$ cat config.mk
export PLATFORM = asap7
export DESIGN_NAME = adc_readout_sm
export DESIGN_NICKNAME = d
export VERILOG_FILES = /design/src/rtl/adc_readout_pkg.sv /design/src/rtl/adc_readout_sm_sync2.sv /design/src/rtl/adc_readout_sm.sv
export SDC_FILE = /design/constraint.sdc
export NUM_CORES = 1
export LEC_CHECK = 0
export ABC_CLOCK_PERIOD_IN_PS = 430
export BUFFER_PORTS_ARGS = -buffer_cell BUFx2_ASAP7_75t_R
export CORE_ASPECT_RATIO = 0.8
export CORE_UTILIZATION = 50
export CORNER = WC
export DETAILED_ROUTE_END_ITERATION = 8
export GPL_TIMING_DRIVEN = 1
export MAX_ROUTING_LAYER = M5
export PLACE_DENSITY = 0.79
export SYNTH_ARGS = -nofsm -noshare
export SYNTH_HDL_FRONTEND = slang
export SYNTH_SLANG_ARGS = --single-unit
$ cat constraint.sdc
# times in ps, capacitances in fF
create_clock -name clk -period 430 [get_ports clk]
set_clock_uncertainty 10 [all_clocks]
set_input_delay 21.5 -clock clk [delete_from_list [all_inputs] [get_ports clk]]
set_output_delay 21.5 -clock clk [all_outputs]
set_load 10 [all_outputs]
$ cat src/rtl/adc_readout_pkg.sv
// rtl/adc_readout_pkg.sv - shared constants and state encoding for ADC fill readout
package adc_readout_pkg;

    localparam int DW       = 128;
    localparam int BCNT_W   = 23;
    localparam int BCNT_LSB = 0;
    localparam int FCNT_W   = 24;

    localparam int HDR_BCNT_LSB = BCNT_LSB;
    localparam int HDR_BCNT_MSB = BCNT_LSB + BCNT_W - 1;

    localparam int ST_IDLE   = 0;
    localparam int ST_HDR    = 1;
    localparam int ST_DATA   = 2;
    localparam int ST_CHKSUM = 3;
    localparam int ST_DONE   = 4;
    localparam int ST_NUM    = 5;

    typedef enum logic [ST_NUM-1:0] {
        IDLE   = 5'b00001,
        HDR    = 5'b00010,
        DATA   = 5'b00100,
        CHKSUM = 5'b01000,
        DONE   = 5'b10000
    } state_e;

endpackage

$ cat src/rtl/adc_readout_sm_sync2.sv
// rtl/adc_readout_sm_sync2.sv - two-flop synchroniser for a single asynchronous level
module sync2 (
    input  logic clk,
    input  logic reset,
    input  logic d,
    output logic q
);

    logic meta;

    always_ff @(posedge clk) begin
        if (reset) begin
            meta <= 1'b0;
            q    <= 1'b0;
        end else begin
            meta <= d;
            q    <= meta;
        end
    end

endmodule

$ cat src/rtl/adc_readout_sm.sv
// rtl/adc_readout_sm.sv - pulls one stored fill from the DDR3 read FIFO and streams it out
module adc_readout_sm #(
    parameter int DW       = adc_readout_pkg::DW,
    parameter int BCNT_W   = adc_readout_pkg::BCNT_W,
    parameter int BCNT_LSB = adc_readout_pkg::BCNT_LSB,
    parameter int FCNT_W   = adc_readout_pkg::FCNT_W
) (
    input  logic              clk,
    input  logic              reset,
    input  logic              readout_req,
    input  logic              acq_enable0,
    input  logic              acq_enable1,
    input  logic [FCNT_W-1:0] fills_stored,
    input  logic [DW-1:0]     rd_fifo_data,
    input  logic              rd_fifo_empty,
    output logic              rd_fifo_rd_en,
    output logic [DW-1:0]     out_data,
    output logic              out_valid,
    input  logic              out_ready,
    output logic              out_last,
    output logic              rd_addr_cntr_en,
    output logic              fill_cntr_dec,
    output logic              readout_busy,
    output logic              readout_done,
    output logic              no_data_err,
    output logic              chksum_err
);

    import adc_readout_pkg::*;

    logic              req_sync;
    logic              acq0_sync;
    logic              acq1_sync;
    logic              readout_mode;
    logic              active;
    logic              xfer;
    logic [BCNT_W-1:0] hdr_bcnt;
    logic [BCNT_W-1:0] remaining;
    logic [DW-1:0]     xor_acc;
    state_e            state;

    sync2 u_sync_req  (.clk(clk), .reset(reset), .d(readout_req), .q(req_sync));
    sync2 u_sync_acq0 (.clk(clk), .reset(reset), .d(acq_enable0), .q(acq0_sync));
    sync2 u_sync_acq1 (.clk(clk), .reset(reset), .d(acq_enable1), .q(acq1_sync));

    assign readout_mode    = ~acq0_sync & ~acq1_sync;
    assign active          = (state == HDR) | (state == DATA) | (state == CHKSUM);
    assign out_valid       = active & ~rd_fifo_empty;
    assign xfer            = out_valid & out_ready;
    assign rd_fifo_rd_en   = xfer;
    assign rd_addr_cntr_en = xfer;
    // Gated so the bus reads zero whenever nothing is being offered
    assign out_data        = out_valid ? rd_fifo_data : '0;
    assign out_last        = (state == CHKSUM) & out_valid;
    assign readout_busy    = (state != IDLE);
    assign readout_done    = (state == DONE);
    assign hdr_bcnt        = rd_fifo_data[BCNT_LSB +: BCNT_W];

    always_ff @(posedge clk) begin
        if (reset) begin
            state         <= IDLE;
            remaining     <= '0;
            xor_acc       <= '0;
            fill_cntr_dec <= 1'b0;
            no_data_err   <= 1'b0;
            chksum_err    <= 1'b0;
        end else begin
            fill_cntr_dec <= 1'b0;
            no_data_err   <= 1'b0;
            unique case (state)
                IDLE: begin
                    if (req_sync && readout_mode) begin
                        if (fills_stored == '0) begin
                            no_data_err <= 1'b1;
                            state       <= DONE;
                        end else begin
                            chksum_err <= 1'b0;
                            xor_acc    <= '0;
                            state      <= HDR;
                        end
                    end
                end
                HDR: begin
                    if (xfer) begin
                        remaining <= hdr_bcnt;
                        xor_acc   <= rd_fifo_data;
                        state     <= (hdr_bcnt != '0) ? DATA : CHKSUM;
                    end
                end
                DATA: begin
                    if (xfer) begin
                        xor_acc <= xor_acc ^ rd_fifo_data;
                        if (remaining != '0)
                            remaining <= remaining - BCNT_W'(1);
                        if (remaining == BCNT_W'(1))
                            state <= CHKSUM;
                    end
                end
                CHKSUM: begin
                    if (xfer) begin
                        chksum_err    <= (rd_fifo_data != xor_acc);
                        fill_cntr_dec <= 1'b1;
                        state         <= DONE;
                    end
                end
                DONE: begin
                    // Hold until the request drops so one request yields one fill
                    if (!req_sync)
                        state <= IDLE;
                end
                default: state <= IDLE;
            endcase
        end
    end

endmodule

==> flow_summary_export.csv, run 1 <==
group,metric,value,unit
setup_path,endpoint_kind,"output pin",
power,vdd_drop_max,4.01,mV
timing,slew_viol_final,0,
power,power,1.35,mW
synthesis,syn_inst,1582,
setup_path,path_buf_inv,5,
setup_path,path_cells,"INVx1 > OR4x2 > AOI21x1 > BUFx6f > BUFx12f > BUFx12f > AND2x4 > BUFx12f",
floorplanning,placementRows,63,
drt,num_vias,18959,
synthesis,synthXorXnorAreaFrac,0.118,
clock_network,numCtsBuffers,17,
setup_path,cpLargestDelayFamily,"buffers and inverters",
grt,globalRouteTotalUtil,0.191,
power,p_switching,0.415,mW
timing,max_freq,1780,MHz
floorplanning,die_h,19.2,um
synthesis,syn_nets,1741,
timing,setup_viol,292,
drt,drc_errors,0,
finish,finish.utilization,0.788,
setup_path,crit_slowest_cell,"DFFHQNx1",
clock_network,clk_pin_slew,19,ps
drt,drtAntennaViolNets,0,
setup_path,crit_required,399,ps
power,clockPowerShare,0.355,
job,maxCapViolCount,0,
floorplanning,die_w,23.4,um
synthesis,synthTopCellsByCount,"OA21x2 (256), DFFHQNx1 (165), AO21x1 (153)",
grt,grt_pass1_wl,8580,um
floorplanning,core_area,364,um2
setup_path,crit_path_frequent_cell,"BUFx12f",
placement,dpl_cell_area,236,um2
synthesis,synthesis.area,184,um2
power,power_density,4710,nW/um2
power,p_int,0.928,mW
placement,numPortBuffers,295,
timing,period_needed,563,ps
finish,syn2layout_area_growth,55.8,%
drt,wl_per_cell,2.70,um
synthesis,post-synth-top-count-cell,"OA21x2",
synthesis,ys.flop_type,"DFFHQNx1",
clock_network,clockBufferDepth,2,
clock_network,cts_max_level,4,
finish,drive_above_1_share,0.591,
grt,grt_overflow,0,
outcome,failed_checks,"negative setup slack",
synthesis,synth_comb_area_leader,"simple AND/OR/NAND/NOR gates",
power,switching_share,0.308,
setup_path,crit_type,"flop to output pin",
synthesis,yosys.area.top_type,"DFFHQNx1",
synthesis,synth.top_cell.area_share,0.262,
drt,drt_iter0_drc,351,
synthesis,synth-compound-area-share,0.258,
timing,rsz0062_at_grt,"true",
grt,grt_pass1_vias,16877,
finish,final_area,287,um2
clock_network,clock_latency,117,ps
outcome,outcome,"finished with violations",
finish,antenna_cells,0,
finish,final_nets,2478,
setup_path,cpPeakStageDelay,99,ps
placement,place_inst,2220,
clock_network,cts_tree,"built",
floorplanning,dieArea,449,um2
timing,fin_ws,-133,ps
synthesis,postSynthAreaPerCell,0.116,um2
synthesis,yosys_warnings,1,
synthesis,synth_seq_cells,165,
setup_path,crit_arrival,531,ps
floorplanning,io_pins,296,
drt,drt-pass1-iter-count,4,
synthesis,synthTopCellsByArea,"DFFHQNx1 (26%), OA21x2 (14%), AO21x1 (7.3%)",
floorplanning,initial_core_util,0.506,
timing,tightest_slew,205,ps
synthesis,synthAdderAreaFrac,0,
timing,slew_headroom,0.359,
power,comb_power_share,0.369,
power,seqPwrFrac,0.276,
placement,gp_congestion,0.672,
setup_path,cp-start-kind,"flop",
drt,wl,6630,um
min_path,hold_path.class,"input pin to flop",
grt,grt_max_degree,44,
clock_network,clockRootBuffer,"BUFx8",
timing,fin_crit_sh,1.31,
synthesis,synthSimpleGateAreaFrac,0.268,
synthesis,ys_seq_area_frac,0.262,
placement,dp.final_hpwl,3890,um
power,leakagePower,5960,nW
drt,routed_via_density,7.71,
timing,hold_viol,0,
setup_path,critPathMaxFanout,9,
synthesis,async_reset_ff_frac,0,
synthesis,yosysUniqueCellTypes,43,
clock_network,clock_sinks,165,
finish,stdcell_count,2458,
-- final timing paths --
kind	slack (ps)	cells past startpoint	startpoint	endpoint
setup reg to reg	-115	11	state[1]	xor_acc[52]
hold / removal	6	4	rd_fifo_data[18]	xor_acc[18]
hold reg to reg	62	1	u_sync_acq0.meta	u_sync_acq0.q
setup / recovery	-133	8	state[1]	out_data[62]
-- final cells by class --
class                           instances  area (um2)
Tap cell                              126        3.67
Sequential cell                       165        48.1
Timing Repair Buffer                  848        93.4
Clock buffer                           27        7.89
Fill cell                            1302        77.1
Multi-Input combinational cell       1137         126
Inverter                              150        6.74
Clock inverter                          5       0.452
-- what timing repair did --
action	in CTS	in global routing
pin swaps	0	5
cloned	0	10
hold buffers	176	0
hold endpoints to repair	134	0
gates resized for setup	180	414
setup buffers	6	14
setup endpoints to repair	292	292
-- state kept, by name (all words and copies together), names as in the netlist --
signal,cells
state,5
remaining,23
chksum_err,1
u_sync_acq0.meta,1
u_sync_acq1.q,1
xor_acc,128
u_sync_acq0.q,1
u_sync_req.meta,1
fill_cntr_dec,1
u_sync_acq1.meta,1
no_data_err,1
u_sync_req.q,1
-- worst reg2reg max path: cells and delay by family, from the launching register on --
family | cells | stage delay (ps)
compound gates | 2 | 83
buf+inv | 5 | 170
flops | 1 | 99
simple gates | 4 | 162
-- layout by cell type (no fill, tap or decap), drive strengths merged --
| master | n |
|---|---|
| BUF | 875 |
| OA21 | 256 |
| DFFHQN | 165 |
| INV | 155 |
| AO21 | 153 |
| AND2 | 141 |
| AND3 | 139 |
| NOR2 | 139 |
| XNOR2 | 129 |
| OR4 | 37 |
| NAND2 | 27 |
| OR5 | 21 |
| AND4 | 14 |
| AOI21 | 13 |
| OAI21 | 12 |
| AO32 | 10 |
| AND5 | 10 |
| OA211 | 9 |
| OR2 | 6 |
| AOI221 | 6 |
| OR3 | 4 |
| AO31 | 2 |
| OAI22 | 2 |
| AO22 | 2 |
| XOR2 | 1 |
| AOI211 | 1 |
| AO221 | 1 |
| AO211 | 1 |
| NAND3 | 1 |
-- metal layers --
layer	vias to the layer above	global-route usage	wire length [um]
M1	6717	-	-
M2	10010	0.329	2050
M3	1927	0.300	3350
M4	305	0.0469	933
M5	0	0.0366	288
M6	0	-	0
M7	-	-	0
-- per-stage QoR --
stage	setup slack (ps)	setup TNS [ps]	hold slack (ps)
4_1_cts	-146	-29216	0.171
5_1_grt	-149	-35158	2.13
3_3_place_gp	-58.3	-13197	47.0
6_report	-133	-31033	5.86
2_1_floorplan	-39.0	-4074	21.1
3_5_place_dp	-67.4	-14829	46.9
-- power by group through the flow --
stage	clock (mW)	sequential, mW	combinational (mW)
3_3_place_gp	0	0.384	0.365
4_1_cts	0.475	0.372	0.404
5_1_grt	0.488	0.372	0.509
3_5_place_dp	0	0.384	0.368
6_report	0.479	0.372	0.498
2_1_floorplan	0	0.384	0.257
-- logic make-up (layout without fill, tap and decap cells) --
| group | Yosys count | count (layout) |
|---|---|---|
| flops | 165 | 165 |
| compound gates | 468 | 468 |
| simple gates | 538 | 539 |
| buf+inv | 281 | 1030 |
| xor+xnor | 130 | 130 |
Note: power is estimated with default switching activity, not from simulation.
==> run 2, diff against run 1 <==
ABC_CLOCK_PERIOD_IN_PS = 520   (was 430)
PLACE_DENSITY = 0.76   (was 0.79)
clock period = 520 ps   (was 430 ps; I/O delays follow)
==> flow_summary_export.csv, run 2 (same netlist as run 1, synthesis figures left out) <==
group,metric,value,unit
timing,period_needed,556,ps
setup_path,critPathMaxFanout,31,
grt,grt_pass1_vias,15444,
placement,dp.final_hpwl,3210,um
floorplanning,io_pins,296,
grt,grt_max_degree,65,
timing,rsz0062_at_grt,"true",
floorplanning,core_area,364,um2
placement,numPortBuffers,295,
floorplanning,placementRows,63,
placement,gp_congestion,0.622,
job,maxCapViolCount,0,
setup_path,crit_required,601,ps
placement,dpl_cell_area,204,um2
clock_network,clockBufferDepth,2,
timing,tightest_slew,206,ps
timing,setup_tns,-5177,ps
finish,mostFrequentLayoutCells,"BUFx2 (442), OA21x2 (256), DFFHQNx1 (165), AO21x1 (153), INVx1 (147)",
power,comb_power_share,0.325,
setup_path,rr_startpoint,"state[1]",
setup_path,path_cells,"BUFx2 > BUFx2 > NAND3x1 > OR5x1 > AO31x2 > NAND2x2 > BUFx6f > BUFx12f > AND3x1 > OA21x2",
clock_network,clockRootBuffer,"BUFx8",
clock_network,cts_max_level,4,
setup_path,crit_arrival,637,ps
floorplanning,die_h,19.2,um
power,leakagePower,4520,nW
timing,slew_headroom,0.356,
grt,globalRouteTotalUtil,0.179,
drt,wl_per_cell,2.42,um
finish,final_common_cell,"BUFx2",
drt,routed_via_density,7.50,
setup_path,cp-start-kind,"flop",
clock_network,clk_pin_slew,21,ps
outcome,outcome,"finished with violations",
timing,fin_ws,-35.6,ps
grt,grt_pass1_wl,8040,um
finish,final_area,248,um2
finish,largest_reg_flops,128,
drt,wl,5380,um
finish,drive_above_1_share,0.541,
floorplanning,dieArea,449,um2
min_path,hold_path.class,"input pin to flop",
grt,grt_overflow,0,
drt,drt_iter0_drc,464,
setup_path,cpPeakStageDelay,95,ps
power,p_switching,0.311,mW
power,seqPwrFrac,0.304,
outcome,failed_checks,"negative setup slack",
timing,hold_viol,0,
drt,drt-pass1-iter-count,4,
finish,final_nets,2244,
min_path,holdCritStartpoint,"rd_fifo_data[125]",
timing,max_freq,1800,MHz
timing,setup_viol,243,
power,clockPowerShare,0.371,
finish,fillers,1619,
setup_path,crit_path_frequent_cell,"BUFx2",
power,vdd_drop_max,3.42,mV
drt,drtAntennaViolNets,0,
floorplanning,initial_core_util,0.506,
floorplanning,die_w,23.4,um
finish,syn2layout_area_growth,34.6,%
setup_path,startpoint,"state[1]",
power,p_int,0.699,mW
clock_network,clock_sinks,165,
finish,top_register,"xor_acc",
timing,slew_viol_final,0,
setup_path,crit_type,"flop to flop",
drt,drc_errors,0,
power,switching_share,0.307,
finish,reg.largest.list,"xor_acc x128, remaining x23, state x5",
power,power_density,4100,nW/um2
drt,num_vias,16681,
clock_network,clock_latency,118,ps
setup_path,crit_slowest_cell,"DFFHQNx1",
clock_network,numCtsBuffers,17,
setup_path,endpoint_kind,"flop",
timing,fin_crit_sh,1.07,
clock_network,cts_tree,"built",
finish,antenna_cells,0,
==> run 2: path summary, 6_finish.rpt <==
check / end / slack [ps] / cells after the start
max: xor_acc[7] / -36 / 10
min: xor_acc[125] / 2 / 4
max reg2reg: xor_acc[7] / -36 / 10
min reg2reg: u_sync_req.q / 54 / 1
==> run 2: power groups by stage <==
stage / Sequential [mW] / Combinational [mW] / Clock (mW)
2_1_floorplan: 0.318 / 0.196 / 0
3_5_place_dp: 0.318 / 0.253 / 0
5_1_grt: 0.308 / 0.339 / 0.386
4_1_cts: 0.308 / 0.308 / 0.376
3_3_place_gp: 0.318 / 0.251 / 0
6_report: 0.308 / 0.330 / 0.376
==> run 2: cell type report <==
cell class / instances / area [um2] / share of cell area
clock inverter: 3 / 0.219 / 0.000883
tap: 126 / 3.67 / 0.0148
clock buffer: 29 / 7.67 / 0.0310
inverter: 150 / 6.65 / 0.0269
sequential: 165 / 48.1 / 0.194
multi-input combinational: 1137 / 120 / 0.487
timing repair buffer: 614 / 60.8 / 0.246
==> run 2: timing repair <==
action / 4_1_cts / 5_1_grt
hold buffers: 241 / 0
resized for setup: 409 / 77
setup endpoints to repair: 131 / 231
pin swaps: 3 / 8
cloned: 2 / 3
setup buffers: 13 / 7
hold endpoints to repair: 152 / 0
==> run 2: through the flow <==
| step | std cells | power, mW | hold WS [ps] | util | worst slack, ps |
|---|---|---|---|---|---|
| after detailed placement | 1926 | 0.571 | 51.9 | 0.561 | 15.3 |
| after floorplan | 1582 | 0.514 | 25.6 | - | 23.7 |
| after global placement | 1926 | 0.570 | 51.6 | 0.561 | 21.8 |
| after CTS | 2214 | 0.993 | 0.117 | 0.663 | -18.6 |
| final | 2224 | 1.01 | 2.34 | 0.681 | -35.6 |
| after global routing | 2224 | 1.03 | 0.167 | 0.681 | -42.8 |
==> run 2: critical path, delay by kind of cell (launching register included) <==
kind / cells / cell delay, ps
compound gates: 2 / 81
buf+inv: 4 / 141
flops: 1 / 95
simple gates: 4 / 186
==> run 2: per-layer routing <==
metal,routed length (um),GRT usage,vias to the layer above
M1,-,-,6247
M2,1810,0.312,8826
M3,2720,0.285,1375
M4,636,0.0354,233
M5,208,0.0337,0
M6,0,-,0
M7,0,-,-
